File: config.mk
export PLATFORM = asap7
export DESIGN_NAME = ctrl_pipe
export DESIGN_NICKNAME = d
export VERILOG_FILES = /design/src/rtl/ctrl_pipe.sv
export SDC_FILE = /design/constraint.sdc
export NUM_CORES = 1
export LEC_CHECK = 0
export BUFFER_PORTS_ARGS = -buffer_cell BUFx2_ASAP7_75t_R
export CAP_MARGIN = 15
export CORE_MARGIN = 1
export CORE_UTILIZATION = 45
export CORNER = TC
export CTS_BUF_LIST = BUFx8_ASAP7_75t_R
export DETAILED_ROUTE_END_ITERATION = 6
export PLACE_DENSITY = 0.73
export SLEW_MARGIN = 10
export SYNTH_ARGS = -nofsm -noshare
export SYNTH_HDL_FRONTEND = slang
export SYNTH_SLANG_ARGS = --single-unit
export TNS_END_PERCENT = 50
File: constraint.sdc
# times in ps, capacitances in fF
create_clock -name clk -period 310 [get_ports clk]
set_clock_uncertainty 10 [all_clocks]
set_input_delay 46.5 -clock clk [delete_from_list [all_inputs] [get_ports clk]]
set_output_delay 46.5 -clock clk [all_outputs]
set_load 2 [all_outputs]
File: src/rtl/ctrl_pipe.sv
`default_nettype none
// ============================================================================
//  Module      : ctrl_pipe
//  Description : Control-word pipeline (ID/EX, EX/MEM, MEM/WB) with valid
//                gating, one-cycle load-use bubble, branch/jump flush and a
//                saturating stall-event counter.
//  Revision    : 1.0  initial release
// ============================================================================
module ctrl_pipe #(
    parameter int REG_AW = 4,
    parameter int CNT_W  = 16
) (
    input  logic              clk,
    input  logic              rst,
    input  logic              id_valid,
    input  logic              id_regwrt,
    input  logic              id_memrd,
    input  logic              id_memwrt,
    input  logic              id_loadbyte,
    input  logic              id_readbyte,
    input  logic              id_regswp,
    input  logic [1:0]        id_alusel,
    input  logic [1:0]        id_aluop,
    input  logic [1:0]        id_regsrc,
    input  logic              id_branch,
    input  logic [REG_AW-1:0] id_rs,
    input  logic [REG_AW-1:0] id_rt,
    input  logic [REG_AW-1:0] id_rd,
    input  logic              flush,
    output logic              stall,
    output logic              ex_valid,
    output logic [1:0]        ex_alusel,
    output logic [1:0]        ex_aluop,
    output logic              ex_regswp,
    output logic              mem_valid,
    output logic              mem_rd_en,
    output logic              mem_wr_en,
    output logic              mem_byte,
    output logic              wb_valid,
    output logic              wb_we,
    output logic [1:0]        wb_regsrc,
    output logic              wb_loadbyte,
    output logic [REG_AW-1:0] wb_rd,
    output logic [CNT_W-1:0]  stall_cnt
);

    localparam logic [CNT_W-1:0] c_CNT_MAX = '1;
    localparam logic [CNT_W-1:0] c_CNT_ONE = {{(CNT_W-1){1'b0}}, 1'b1};

    // ID/EX stage
    logic              ex_valid_q,    ex_valid_d;
    logic              ex_regwrt_q,   ex_regwrt_d;
    logic              ex_memrd_q,    ex_memrd_d;
    logic              ex_memwrt_q,   ex_memwrt_d;
    logic              ex_loadbyte_q, ex_loadbyte_d;
    logic              ex_readbyte_q, ex_readbyte_d;
    logic              ex_regswp_q,   ex_regswp_d;
    logic [1:0]        ex_alusel_q,   ex_alusel_d;
    logic [1:0]        ex_aluop_q,    ex_aluop_d;
    logic [1:0]        ex_regsrc_q,   ex_regsrc_d;
    logic [REG_AW-1:0] ex_rd_q,       ex_rd_d;

    // EX/MEM stage
    logic              mem_valid_q;
    logic              mem_regwrt_q;
    logic              mem_memrd_q;
    logic              mem_memwrt_q;
    logic              mem_loadbyte_q;
    logic              mem_readbyte_q;
    logic [1:0]        mem_regsrc_q;
    logic [REG_AW-1:0] mem_rd_q;

    // MEM/WB stage
    logic              wb_valid_q;
    logic              wb_regwrt_q;
    logic [1:0]        wb_regsrc_q;
    logic              wb_loadbyte_q;
    logic [REG_AW-1:0] wb_rd_q;

    logic              haz;
    logic              id_take;
    logic              id_live;
    logic [CNT_W-1:0]  stall_cnt_q, stall_cnt_d;

    // Load-use detection; flush kills the ID instruction so it suppresses the stall
    always_comb begin
        haz     = id_valid & ex_valid_q & ex_memrd_q & ex_regwrt_q &
                  ((ex_rd_q == id_rs) | (ex_rd_q == id_rt));
        stall   = haz & ~flush;
        id_take = id_valid & ~flush & ~haz;
        // Branches advance as valid slots but never carry write/memory enables
        id_live = id_take & ~id_branch;
    end

    // ID/EX next state: bubbles capture all-zero so no X leaks into enables
    always_comb begin
        ex_valid_d    = id_take;
        ex_regwrt_d   = id_live & id_regwrt;
        ex_memrd_d    = id_live & id_memrd;
        ex_memwrt_d   = id_live & id_memwrt;
        ex_regswp_d   = id_live & id_regswp;
        ex_loadbyte_d = 1'b0;
        ex_readbyte_d = 1'b0;
        ex_alusel_d   = 2'b00;
        ex_aluop_d    = 2'b00;
        ex_regsrc_d   = 2'b00;
        ex_rd_d       = '0;
        if (id_take) begin
            ex_loadbyte_d = id_loadbyte;
            ex_readbyte_d = id_readbyte;
            ex_alusel_d   = id_alusel;
            ex_aluop_d    = id_aluop;
            ex_regsrc_d   = id_regsrc;
            ex_rd_d       = id_rd;
        end
    end

    // Saturating stall-event counter next state
    always_comb begin
        stall_cnt_d = stall_cnt_q;
        if (stall && (stall_cnt_q != c_CNT_MAX)) begin
            stall_cnt_d = stall_cnt_q + c_CNT_ONE;
        end
    end

    // Pipeline registers: every stage reloads each cycle; reset empties all slots
    always_ff @(posedge clk) begin
        if (rst) begin
            ex_valid_q     <= 1'b0;
            ex_regwrt_q    <= 1'b0;
            ex_memrd_q     <= 1'b0;
            ex_memwrt_q    <= 1'b0;
            ex_loadbyte_q  <= 1'b0;
            ex_readbyte_q  <= 1'b0;
            ex_regswp_q    <= 1'b0;
            ex_alusel_q    <= 2'b00;
            ex_aluop_q     <= 2'b00;
            ex_regsrc_q    <= 2'b00;
            ex_rd_q        <= '0;
            mem_valid_q    <= 1'b0;
            mem_regwrt_q   <= 1'b0;
            mem_memrd_q    <= 1'b0;
            mem_memwrt_q   <= 1'b0;
            mem_loadbyte_q <= 1'b0;
            mem_readbyte_q <= 1'b0;
            mem_regsrc_q   <= 2'b00;
            mem_rd_q       <= '0;
            wb_valid_q     <= 1'b0;
            wb_regwrt_q    <= 1'b0;
            wb_regsrc_q    <= 2'b00;
            wb_loadbyte_q  <= 1'b0;
            wb_rd_q        <= '0;
        end else begin
            ex_valid_q     <= ex_valid_d;
            ex_regwrt_q    <= ex_regwrt_d;
            ex_memrd_q     <= ex_memrd_d;
            ex_memwrt_q    <= ex_memwrt_d;
            ex_loadbyte_q  <= ex_loadbyte_d;
            ex_readbyte_q  <= ex_readbyte_d;
            ex_regswp_q    <= ex_regswp_d;
            ex_alusel_q    <= ex_alusel_d;
            ex_aluop_q     <= ex_aluop_d;
            ex_regsrc_q    <= ex_regsrc_d;
            ex_rd_q        <= ex_rd_d;
            mem_valid_q    <= ex_valid_q;
            mem_regwrt_q   <= ex_regwrt_q;
            mem_memrd_q    <= ex_memrd_q;
            mem_memwrt_q   <= ex_memwrt_q;
            mem_loadbyte_q <= ex_loadbyte_q;
            mem_readbyte_q <= ex_readbyte_q;
            mem_regsrc_q   <= ex_regsrc_q;
            mem_rd_q       <= ex_rd_q;
            wb_valid_q     <= mem_valid_q;
            wb_regwrt_q    <= mem_regwrt_q;
            wb_regsrc_q    <= mem_regsrc_q;
            wb_loadbyte_q  <= mem_loadbyte_q;
            wb_rd_q        <= mem_rd_q;
        end
    end

    // Stall counter register
    always_ff @(posedge clk) begin
        if (rst) begin
            stall_cnt_q <= '0;
        end else begin
            stall_cnt_q <= stall_cnt_d;
        end
    end

    // Output gating: every enable is qualified by its stage valid
    always_comb begin
        ex_valid    = ex_valid_q;
        ex_alusel   = ex_valid_q ? ex_alusel_q : 2'b00;
        ex_aluop    = ex_valid_q ? ex_aluop_q  : 2'b00;
        ex_regswp   = ex_valid_q & ex_regswp_q;
        mem_valid   = mem_valid_q;
        mem_rd_en   = mem_valid_q & mem_memrd_q;
        mem_wr_en   = mem_valid_q & mem_memwrt_q;
        mem_byte    = mem_valid_q & mem_readbyte_q;
        wb_valid    = wb_valid_q;
        wb_we       = wb_valid_q & wb_regwrt_q;
        wb_regsrc   = wb_valid_q ? wb_regsrc_q : 2'b00;
        wb_loadbyte = wb_valid_q & wb_loadbyte_q;
        wb_rd       = wb_valid_q ? wb_rd_q : '0;
        stall_cnt   = stall_cnt_q;
    end

endmodule
`default_nettype wire

Word level (Yosys, flattened, before mapping)
Index checks and enable logic that the tools add are counted.
{"block": "op_classes", "n_div": 0, "n_mux": 4, "n_addsub": 1, "order_cmp": 0, "shift": 0, "mul": 0, "reduce_logical": 2, "eq_ne": 3, "bitwise_logic": 23}
{"op": "$and A1 B1 Y1", "count": 18}
{"op": "$add A16 B1 Y16 const B", "count": 1}
{"op": "$ne A16 B16 Y1 const B", "count": 1}
{"op": "$eq A4 B4 Y1", "count": 2}
{"op": "$mux W2", "count": 3}
{"op": "$mux W4", "count": 1}
{"op": "$not A1 Y1", "count": 4}
{"op": "$reduce_or A2 Y1", "count": 1}
{"op": "$logic_and A1 B1 Y1", "count": 1}
{"op": "$or A1 B1 Y1", "count": 1}
{"block": "word_totals", "inputBits": 29, "mem_bits_ro": 0, "wordCells": 58, "ramBits": 0, "mem_count": 0, "out_inout_bits": 36, "ff_bits": 54, "latch_bits": 0}

Logic depth before layout (Yosys ltp)
Gate-level depths: netlist (run 1).
{"block": "logic_depth", "ltp_word": 8, "depth_mapped": 8}

Least setup slack after synthesis (run 1)
Ideal clock, no wire load.
{"block": "synth_timing", "path_kind": "register to register", "startpoint": "register stall_cnt_q[0] (netlist: stall_cnt[0])", "endpoint": "register stall_cnt_q[8] (netlist: stall_cnt[8])", "arrival_time_ps": 289.7, "path_slack_ps": -9.9, "setup_ps": 20.2, "synth_period_minus_slack_ps": 319.9, "required_ps": 279.8, "stages_incl_launch_ff": 8, "path_buffers": 2, "path_cell_list": "DFFHQNx1 -> OR4x1 -> BUFx6f -> OR5x2 -> BUFx6f -> OA21x2 -> NAND3x2 -> AND3x2"}
{"block": "synth_via", "elab_chain_cells": 2, "elab_cells_between_ends": 3, "cone_classes": "add/sub (1); eq/ne (1); reduce/logical (1)"}
{"element": "start, declared", "line": "83", "text": "logic [CNT_W-1:0] stall_cnt_q, stall_cnt_d;"}
{"element": "start signal, assigned", "line": "186", "text": "stall_cnt_q <= stall_cnt_d;"}
{"element": "branches (longest 2 deep; another with $add A16 B1 Y16)"}
Several ways; the timed one is not identified.
A chain may end at the register's enable or synchronous reset.

Worst setup path after layout (run 1)
{"block": "layout_timing", "startpoint": "register ex_rd_q[2]", "endpoint": "output port stall"}
{"block": "layout_via", "elab_chain_cells": 4, "elab_cells_between_ends": 5, "cone_classes": "eq/ne (2); bitwise (3)"}
{"element": "start, declared", "line": "61", "text": "logic [REG_AW-1:0] ex_rd_q, ex_rd_d;"}
{"element": "start signal, assigned", "line": "164", "text": "ex_rd_q <= ex_rd_d;"}
{"element": "$eq A4 B4 Y1", "line": "88", "text": "((ex_rd_q == id_rs) | (ex_rd_q == id_rt));"}
{"element": "$or A1 B1 Y1 (*)", "line": "88"}
{"element": "$and A1 B1 Y1 (*)", "line": "87", "text": "haz = id_valid & ex_valid_q & ex_memrd_q & ex_regwrt_q &"}
{"element": "$and A1 B1 Y1 (*)", "line": "89", "text": "stall = haz & ~flush;"}
{"element": "end, declared", "line": "30", "text": "output logic stall,"}
Mark *: on every way between the ends. The rest lies on a longest branch, timed or not.

==> qor.json, run 1 <==
{
  "synth": {
    "synth_most_common_cell": "DFFHQNx1_ASAP7_75t_R",
    "netlist-cell-type-count": 30,
    "ys_dominant_reg_cell": "DFFHQNx1_ASAP7_75t_R",
    "synth.top_cells.by_area": "DFFHQNx1_ASAP7_75t_R, NOR2x1_ASAP7_75t_R, XNOR2x2_ASAP7_75t_R",
    "synth_largest_area_cell": "DFFHQNx1_ASAP7_75t_R",
    "post_synthesis_instance_area_um2": 31.3,
    "yosysWarningCount": 1,
    "yosysTopAreaCellShare_pct": 50.3,
    "sequential_cell_area_fraction_in_the_yosys_report_pct": 50.3,
    "mappedNetlistNets": 250,
    "post_synth_most_frequent_cells": "DFFHQNx1_ASAP7_75t_R, NOR2x1_ASAP7_75t_R, INVx1_ASAP7_75t_R",
    "yosys_register_bits": 54,
    "asyncSetResetFlopFracSynth_pct": 0,
    "syn_avg_cell_area_um2": 0.142,
    "post_synth_inst_count": 221
  },
  "sta": {
    "actual_slew_at_the_worst_max_slew_pin_ps": 104,
    "final-setup-viol-count": 1,
    "hold_violations": 0,
    "rsz0062_at_grt": "yes",
    "holdWs_ps": 2.81,
    "period_needed_ps": 313,
    "fin_ws_ps": -2.70,
    "max_freq_ghz": 3.20,
    "worst_relative_slew_slack_pct": 67.4,
    "final_report_max_slew_violation_count": 0,
    "timing.final.crit_share_pct": 101
  },
  "place": {
    "numPortBuffers": 64,
    "dp_hpwl_um": 416,
    "post-place-cells": 349,
    "gp_congestion": 0.530
  },
  "worst_setup_path": {
    "cp-startpoint": "ex_rd_q[2]$_SDFF_PP0_",
    "worst_setup_path_start_kind": "flip-flop",
    "worstReg2RegEnd": "stall_cnt[15]$_SDFFE_PP0P_",
    "r2r-start": "ex_rd_q[2]$_SDFF_PP0_",
    "critical-path-slowest-cell": "DFFHQNx1_ASAP7_75t_R",
    "timing.critical_path.to": "stall",
    "cp_data_required_time_ps": 254,
    "worstPathCellList": "XNOR2x2 -> OR4x1 -> AO21x2 -> INVx4 -> BUFx6f",
    "worst_setup_path_end_kind": "output pin",
    "critPathMaxStageDelay_ps": 64,
    "worst-endpoint-arrival_ps": 256,
    "timing.setup.critical_path_class": "reg -> out",
    "worst-path-max-fanout": 3,
    "regToRegSetupSlack_ps": 3,
    "timing.reg2reg.worst_path_depth": 7
  },
  "power_and_ir_drop": {
    "power.switching_w": 0.0000877,
    "p_sw_share_pct": 23.6,
    "leakage_nw": 37.7,
    "power-per-cell-area_nw_per_um2": 9170,
    "pwr-share-comb_pct": 5.8,
    "power.share.sequential_pct": 56.6,
    "vdd_drop_max_mv": 3.90,
    "power_report.internal_total_w": 0.000284,
    "clock_power_share_pct": 37.6
  },
  "final_layout": {
    "fill_cells": 364,
    "diodes": 0,
    "multi_input_comb_area_um2": 13.4,
    "area_growth_syn_to_layout_pct": 29.4,
    "seqCellArea_um2": 15.7,
    "final-instance-count-excl-fill": 368,
    "share_of_cells_above_drive_strength_1_pct": 46.1,
    "finish.net_count": 336
  },
  "routing": {
    "drt_iter0_drc": 40,
    "drc_errors_left": 0,
    "wl_m3_um": 238,
    "vias": 2101,
    "detail-route-antenna-nets": 0,
    "wirelength_m2_um": 214,
    "vias_per_cell": 5.71,
    "routed_wl_um": 542,
    "avgRoutedWirePerCell_um": 1.47,
    "route.m4.wl_um": 54,
    "drtPass1Iterations": 4
  },
  "cts": {
    "tritoncts_clock_tree": "built",
    "cts_made_buffers": 5,
    "htree_levels": 2,
    "clkLatencyLatePin_ps": 51,
    "ctsRootBufferMaster": "BUFx8_ASAP7_75t_R",
    "cts.path.max_buffers": 2,
    "clkTransAtPathRegs_ps": 22,
    "tritoncts_num_sinks": 54
  },
  "floorplan": {
    "die_area_um2": 107,
    "rows": 30,
    "chipHeight_um": 10.3,
    "floorplan.initialDensity_pct": 46.8,
    "die_w_um": 10.3,
    "core_um2": 66.9,
    "design.portCount": 65
  },
  "global_routing": {
    "gr-usage-all-layers_pct": 6.33,
    "grt_overflow": 0,
    "first_global_vias": 2043,
    "largest_net_degree_at_the_start_of_global_routing": 29,
    "global_route_wire_length_before_repair_um": 888
  },
  "outcome": {
    "failed_checks": "setup timing",
    "status": "complete, but fails checks"
  },
  "job": {
    "max_cap_viol_count": 0
  },
  "worst_hold_path": {
    "min_path_type": "in -> reg",
    "whs_path_depth": 2
  }
}
## stage by stage
stage	utilization (%)	setup WS [ps]	cell area, um2	setup TNS (ps)	total power [W]
finish	60.5	-2.70	40.5	-2.70	0.000371
global route	60.5	-8.04	40.5	-10.9	0.000380
CTS	59.9	0.0721	40.1	0	0.000372
detailed placement	56.9	10.2	38.1	0	0.000239
global placement	56.9	14.3	38.1	0	0.000239
floorplan	-	-9.90	31.3	-27.3	0.000231
## worst min-delay path by stage
stage / to / slack, ps / start
floorplan: mem_loadbyte_q$_SDFF_PP0_ / 39 / ex_loadbyte_q$_SDFF_PP0_
global placement: mem_regsrc_q[1]$_SDFF_PP0_ / 39 / ex_regsrc_q[1]$_SDFF_PP0_
detailed placement: mem_regsrc_q[0]$_SDFF_PP0_ / 39 / ex_regsrc_q[0]$_SDFF_PP0_
CTS: ex_memrd_q$_SDFF_PP0_ / 0.03 / id_memrd
global route: ex_aluop_q[0]$_SDFF_PP0_ / 0.7 / id_aluop[0]
finish: ex_aluop_q[0]$_SDFF_PP0_ / 3 / id_aluop[0]
## area by class of cell
class	count	share of cell area, %
clock buffers	5	2.16
clock inverters	3	1.40
inverters	25	2.84
multi-input cells	131	33.2
flip-flops and latches	54	38.9
well taps	60	4.32
repair buffers	90	17.2
## registers in the layout, summed over array words and instances (netlist names), 2 cells and up
register	cells
wb_rd_q	4
stall_cnt	16
mem_regsrc_q	2
ex_alusel_q	2
ex_regsrc_q	2
ex_rd_q	4
wb_regsrc_q	2
ex_aluop_q	2
mem_rd_q	4
## repair_timing
action                                  CTS  global route
setup buffers                             6             1
cloned                                    0             0
endpoints found under the hold margin     0             4
hold buffers                              0             4
pin swaps                                 8             7
endpoints found under the setup margin    1             5
resized for setup                         4             1
## power by group through the flow
stage          combinational (W)  sequential [W]  clock (W)
3_3_place_gp           0.0000199        0.000219          0
4_1_cts                0.0000207        0.000210   0.000141
6_report               0.0000216        0.000210   0.000140
3_5_place_dp           0.0000200        0.000219          0
5_1_grt                0.0000225        0.000210   0.000147
2_1_floorplan          0.0000124        0.000218          0
## layout by cell type (no fill, tap or decap), types with 4 or more instances in the layout
master,instances
OA21x2_ASAP7_75t_R,4
AO21x1_ASAP7_75t_R,12
BUFx3_ASAP7_75t_R,21
OA211x2_ASAP7_75t_R,8
AND2x2_ASAP7_75t_R,12
AND3x1_ASAP7_75t_R,7
NOR2x1_ASAP7_75t_R,45
AOI21x1_ASAP7_75t_R,5
BUFx2_ASAP7_75t_R,67
XNOR2x2_ASAP7_75t_R,8
OR4x1_ASAP7_75t_R,5
BUFx8_ASAP7_75t_R,5
OR3x1_ASAP7_75t_R,6
INVx1_ASAP7_75t_R,23
DFFHQNx1_ASAP7_75t_R,54
## worst max-delay path, delay by kind of cell (launching register included)
family                 cells  cell delay, ps
AO/OA/AOI/OAI              1              33
XOR/XNOR                   1              40
flip-flops                 1              64
AND/OR/NAND/NOR            1              42
buffers and inverters      2              26
## metal layers
layer / track usage [%] / part of all wire (%)
M2: 13.6 / 39
M3: 11.3 / 44
M4: 3.44 / 10
M5: 3.00 / 6.3
M6: 0 / 0
M7: 0 / 0
## cells by family after synthesis
group           synth area share [%]
compound gates                  12.0
xor+xnor                        4.10
buf+inv                         6.80
flops                           50.3
simple gates                    26.8
Note: power is estimated with default switching activity, not from simulation.
==> run 2: changes to the inputs <==
==> constraint.sdc (replaced) <==
# times in ps, capacitances in fF
create_clock -name clk -period 250 [get_ports clk]
set_clock_uncertainty 10 [all_clocks]
set_input_delay 37.5 -clock clk [delete_from_list [all_inputs] [get_ports clk]]
set_output_delay 37.5 -clock clk [all_outputs]
set_load 2 [all_outputs]
==> qor.json, run 2 (same netlist as run 1, synthesis figures left out) <==
{
  "global_routing": {
    "first_global_vias": 2204,
    "largest_net_degree_at_the_start_of_global_routing": 29,
    "grt_overflow": 0,
    "gr-usage-all-layers_pct": 6.54,
    "global_route_wire_length_before_repair_um": 927
  },
  "job": {
    "max_cap_viol_count": 0
  },
  "final_layout": {
    "seqCellArea_um2": 15.7,
    "share_of_cells_above_drive_strength_1_pct": 51.0,
    "most-common-layout-cells": "BUFx2_ASAP7_75t_R, DFFHQNx1_ASAP7_75t_R, NOR2x1_ASAP7_75t_R",
    "area_growth_syn_to_layout_pct": 37.4,
    "multi_input_comb_area_um2": 13.4,
    "final_common_cell": "BUFx2_ASAP7_75t_R",
    "final-instance-count-excl-fill": 399,
    "fill_cells": 341,
    "diodes": 0,
    "finish.net_count": 368,
    "largest_reg_flops": 16
  },
  "worst_setup_path": {
    "regToRegSetupSlack_ps": -54,
    "worst_setup_path_end_kind": "output pin",
    "worst_setup_path_start_kind": "flip-flop",
    "timing.setup.critical_path_class": "reg -> out",
    "cp_data_required_time_ps": 203,
    "worst-endpoint-arrival_ps": 257,
    "worst-path-max-fanout": 3
  },
  "routing": {
    "drt_iter0_drc": 27,
    "drtPass1Iterations": 2,
    "drc_errors_left": 0,
    "avgRoutedWirePerCell_um": 1.40,
    "vias": 2212,
    "vias_per_cell": 5.54,
    "routed_wl_um": 558,
    "detail-route-antenna-nets": 0
  },
  "place": {
    "dp_hpwl_um": 430,
    "numPortBuffers": 64,
    "gp_congestion": 0.525,
    "post-place-cells": 370
  },
  "sta": {
    "fin_ws_ps": -54.1,
    "hold_violations": 0,
    "rsz0062_at_grt": "yes",
    "max_freq_ghz": 3.29,
    "timing.final.crit_share_pct": 122,
    "period_needed_ps": 304,
    "final-setup-viol-count": 17,
    "holdWs_ps": 3.32,
    "actual_slew_at_the_worst_max_slew_pin_ps": 106,
    "final_report_max_slew_violation_count": 0,
    "worst_relative_slew_slack_pct": 66.9
  },
  "cts": {
    "cts.path.max_buffers": 2,
    "tritoncts_num_sinks": 54,
    "ctsRootBufferMaster": "BUFx8_ASAP7_75t_R",
    "clkTransAtPathRegs_ps": 19,
    "tritoncts_clock_tree": "built",
    "clkLatencyLatePin_ps": 49,
    "htree_levels": 2,
    "cts_made_buffers": 5
  },
  "floorplan": {
    "floorplan.initialDensity_pct": 46.8,
    "die_area_um2": 107,
    "rows": 30,
    "design.portCount": 65,
    "die_w_um": 10.3,
    "chipHeight_um": 10.3,
    "core_um2": 66.9
  },
  "power_and_ir_drop": {
    "vdd_drop_max_mv": 3.50,
    "power-per-cell-area_nw_per_um2": 10400,
    "leakage_nw": 43.3,
    "design_power_total_w": 0.000446
  },
  "outcome": {
    "failed_checks": "setup timing",
    "status": "complete, but fails checks"
  },
  "worst_hold_path": {
    "min_path_type": "in -> reg"
  }
}
==> run 2: final cells by class <==
class | instances | area share [%]
clock inverter | 2 | 0.407
clock buffer | 5 | 2.03
tap | 60 | 4.07
inverter | 25 | 2.68
timing repair buffer | 122 | 22.9
sequential | 54 | 36.6
multi-input combinational | 131 | 31.3
==> run 2: report_power, final <==
part,internal [W],switching [W]
combinational,0.0000180,0.0000122
clock,0.0000727,0.0000819
sequential,0.000259,0.00000218
==> run 2: routing by layer <==
| metal | GRT usage (%) | vias to the layer above | wire length [um] |
|---|---|---|---|
| M4 | 3.44 | 41 | 57 |
| M3 | 13.1 | 127 | 270 |
| M7 | 0 | - | 0 |
| M6 | 0 | 0 | 0 |
| M2 | 12.8 | 1094 | 201 |
| M5 | 2.61 | 0 | 29 |
| M1 | - | 950 | - |
==> run 2: worst paths after layout <==
| path | from | end | cells after the start |
|---|---|---|---|
| hold / removal | id_branch | ex_regswp_q$_SDFF_PP0_ | 3 |
| setup / recovery | ex_rd_q[1]$_SDFF_PP0_ | stall | 5 |
| hold reg to reg | ex_regsrc_q[0]$_SDFF_PP0_ | mem_regsrc_q[0]$_SDFF_PP0_ | 1 |
| setup reg to reg | ex_rd_q[1]$_SDFF_PP0_ | stall_cnt[2]$_SDFFE_PP0P_ | 7 |
==> run 2: stage by stage <==
| stage | util [%] | area (um2) | setup TNS (ps) | setup WS [ps] |
|---|---|---|---|---|
| detailed placement | 59.7 | 39.9 | -723 | -55.0 |
| global route | 64.3 | 43.0 | -840 | -58.8 |
| CTS | 63.6 | 42.5 | -722 | -52.7 |
| finish | 64.3 | 43.0 | -743 | -54.1 |
| global placement | 59.7 | 39.9 | -621 | -47.5 |
| floorplan | - | 31.5 | -964 | -69.8 |
==> run 2: worst max-delay path: stages, from the launching register on <==
cell,delay [ps]
DFFHQNx1_ASAP7_75t_R,64
XNOR2x2_ASAP7_75t_R,40
OR4x1_ASAP7_75t_R,41
AO21x2_ASAP7_75t_R,34
INVx4_ASAP7_75t_R,11
BUFx6f_ASAP7_75t_R,16
==> run 2: timing repair <==
action                                  4_1_cts  5_1_grt
hold buffers                                 16        0
endpoints found under the setup margin       18       33
cloned                                        0        0
endpoints found under the hold margin        16        0
setup buffers                                 3        3
pin swaps                                     8       18
resized for setup                             4        5
==> run 3: changes to the inputs <==
--- a/config.mk
+++ b/config.mk
@@ -7,12 +7,15 @@
 export LEC_CHECK = 0
 export BUFFER_PORTS_ARGS = -buffer_cell BUFx2_ASAP7_75t_R
 export CAP_MARGIN = 15
+export CELL_PAD_IN_SITES_DETAIL_PLACEMENT = 1
+export CELL_PAD_IN_SITES_GLOBAL_PLACEMENT = 2
 export CORE_MARGIN = 1
-export CORE_UTILIZATION = 45
+export CORE_UTILIZATION = 32
 export CORNER = TC
 export CTS_BUF_LIST = BUFx8_ASAP7_75t_R
 export DETAILED_ROUTE_END_ITERATION = 6
-export PLACE_DENSITY = 0.73
+export PLACE_DENSITY_LB_ADDON = 0.1
+export RECOVER_POWER = 50
 export SLEW_MARGIN = 10
 export SYNTH_ARGS = -nofsm -noshare
 export SYNTH_HDL_FRONTEND = slang
==> qor.json, run 3 (same netlist as run 1, synthesis figures left out) <==
{
  "place": {
    "place_ws_ps": -52.2,
    "post-place-cells": 381,
    "dp_hpwl_um": 483,
    "numPortBuffers": 64,
    "gp_congestion": 0.517
  },
  "sta": {
    "timing.final.crit_share_pct": 121,
    "final-setup-viol-count": 17,
    "max_freq_ghz": 3.31,
    "fin_ws_ps": -52.2,
    "period_needed_ps": 302,
    "fin_tns_setup_ps": -696,
    "worst_relative_slew_slack_pct": 46.5,
    "final_report_max_slew_violation_count": 0,
    "rsz0062_at_grt": "yes",
    "holdWs_ps": 1.63,
    "hold_violations": 0,
    "actual_slew_at_the_worst_max_slew_pin_ps": 171
  },
  "cts": {
    "htree_levels": 2,
    "ctsRootBufferMaster": "BUFx8_ASAP7_75t_R",
    "cts.path.max_buffers": 2,
    "clkTransAtPathRegs_ps": 21,
    "tritoncts_num_sinks": 54,
    "cts_made_buffers": 5,
    "clkLatencyLatePin_ps": 50,
    "tritoncts_clock_tree": "built"
  },
  "floorplan": {
    "design.portCount": 65,
    "floorplan.initialDensity_pct": 32.8,
    "die_w_um": 11.9,
    "die_area_um2": 141,
    "rows": 36,
    "core_um2": 95.5,
    "chipHeight_um": 11.9
  },
  "routing": {
    "drtPass1Iterations": 2,
    "wl_m3_um": 273,
    "routed_wl_um": 630,
    "wirelength_m2_um": 259,
    "vias": 2211,
    "dr.max_layer_used": "M5",
    "vias_per_cell": 5.39,
    "detail-route-antenna-nets": 0,
    "drt_iter0_drc": 46,
    "avgRoutedWirePerCell_um": 1.54,
    "drc_errors_left": 0,
    "route.m4.wl_um": 62
  },
  "power_and_ir_drop": {
    "vdd_drop_max_mv": 3.33,
    "power-per-cell-area_nw_per_um2": 10700,
    "p_sw_share_pct": 21.7,
    "clock_power_share_pct": 37.2,
    "leakage_nw": 43.1,
    "pwr-share-comb_pct": 6.7,
    "power.switching_w": 0.000101,
    "power_report.internal_total_w": 0.000364,
    "power.share.sequential_pct": 56.1
  },
  "global_routing": {
    "global_route_wire_length_before_repair_um": 1020,
    "gr-usage-all-layers_pct": 5.82,
    "grt_overflow": 0,
    "largest_net_degree_at_the_start_of_global_routing": 29,
    "first_global_vias": 2267
  },
  "final_layout": {
    "finish.net_count": 366,
    "multi_input_comb_area_um2": 13.5,
    "diodes": 0,
    "most-common-layout-cells": "BUFx2_ASAP7_75t_R, DFFHQNx1_ASAP7_75t_R, NOR2x1_ASAP7_75t_R",
    "fin_util_pct": 45.5,
    "largest_reg_flops": 16,
    "area_growth_syn_to_layout_pct": 38.8,
    "final_common_cell": "BUFx2_ASAP7_75t_R",
    "share_of_cells_above_drive_strength_1_pct": 51.2,
    "seqCellArea_um2": 15.8,
    "final-instance-count-excl-fill": 410,
    "fill_cells": 643
  },
  "worst_setup_path": {
    "worst-endpoint-arrival_ps": 255,
    "worst-path-max-fanout": 3,
    "cp_data_required_time_ps": 203,
    "timing.reg2reg.worst_path_depth": 7,
    "worst_setup_path_end_kind": "output pin",
    "timing.setup.critical_path_class": "reg -> out",
    "worst_setup_path_start_kind": "flip-flop"
  },
  "job": {
    "max_cap_viol_count": 0
  },
  "outcome": {
    "status": "complete, but fails checks",
    "failed_checks": "setup timing"
  },
  "worst_hold_path": {
    "whs_path_depth": 3,
    "min_path_type": "in -> reg"
  }
}
==> run 3: cell types whose count changed in the layout (fill, tap and decap cells not counted), sizes merged <==
cell  change
BUF       -1
==> run 3: repair_timing <==
| item | CTS | global route |
|---|---|---|
| endpoints found under the hold margin | 16 | 0 |
| pin swaps | 17 | 11 |
| resized for setup | 9 | 4 |
| hold buffers | 16 | 0 |
| setup buffers | 4 | 1 |
| endpoints found under the setup margin | 24 | 36 |
==> run 3: cell type report <==
| cell class | count | area share (%) |
|---|---|---|
| flip-flops and latches | 54 | 36.3 |
| multi-input cells | 131 | 31.1 |
| repair buffers | 120 | 22.3 |
| well taps | 72 | 4.83 |
| inverters | 25 | 2.65 |
| clock buffers | 6 | 2.42 |
| clock inverters | 2 | 0.470 |
==> run 3: power groups by stage <==
stage               logic (W)  clock network [W]  registers, W
detailed placement  0.0000269                  0      0.000271
CTS                 0.0000313           0.000178      0.000261
global placement    0.0000267                  0      0.000271
finish              0.0000310           0.000173      0.000261
global route        0.0000327           0.000184      0.000261
floorplan           0.0000153                  0      0.000271
==> run 3: worst paths after layout <==
kind,slack (ps),endpoint,start
setup / recovery,-52,stall,ex_rd_q[1]$_SDFF_PP0_
hold / removal,2,ex_regwrt_q$_SDFF_PP0_,id_branch
setup reg to reg,-49,stall_cnt[2]$_SDFFE_PP0P_,ex_rd_q[1]$_SDFF_PP0_
hold reg to reg,37,wb_rd_q[0]$_SDFF_PP0_,mem_rd_q[0]$_SDFF_PP0_
==> run 3: layer usage <==
layer,up-vias,GRT usage (%)
M5,0,2.34
M6,0,0
M7,-,0
M4,36,3.04
M1,947,-
M2,1121,12.5
M3,107,10.8
==> run 3: worst max-delay path, cell delays in order (launching register included) <==
cell and delay [ps]:
DFFHQNx1_ASAP7_75t_R 63, XNOR2x2_ASAP7_75t_R 40, OR4x1_ASAP7_75t_R 41, AO21x2_ASAP7_75t_R 34, INVx4_ASAP7_75t_R 11, BUFx6f_ASAP7_75t_R 17
==> run 3: per-stage QoR <==
step | area, um2 | total power [W]
after floorplan | 31.5 | 0.000286
after detailed placement | 40.2 | 0.000298
after global routing | 43.4 | 0.000478
final | 43.4 | 0.000465
after global placement | 40.2 | 0.000298
after CTS | 43.3 | 0.000470
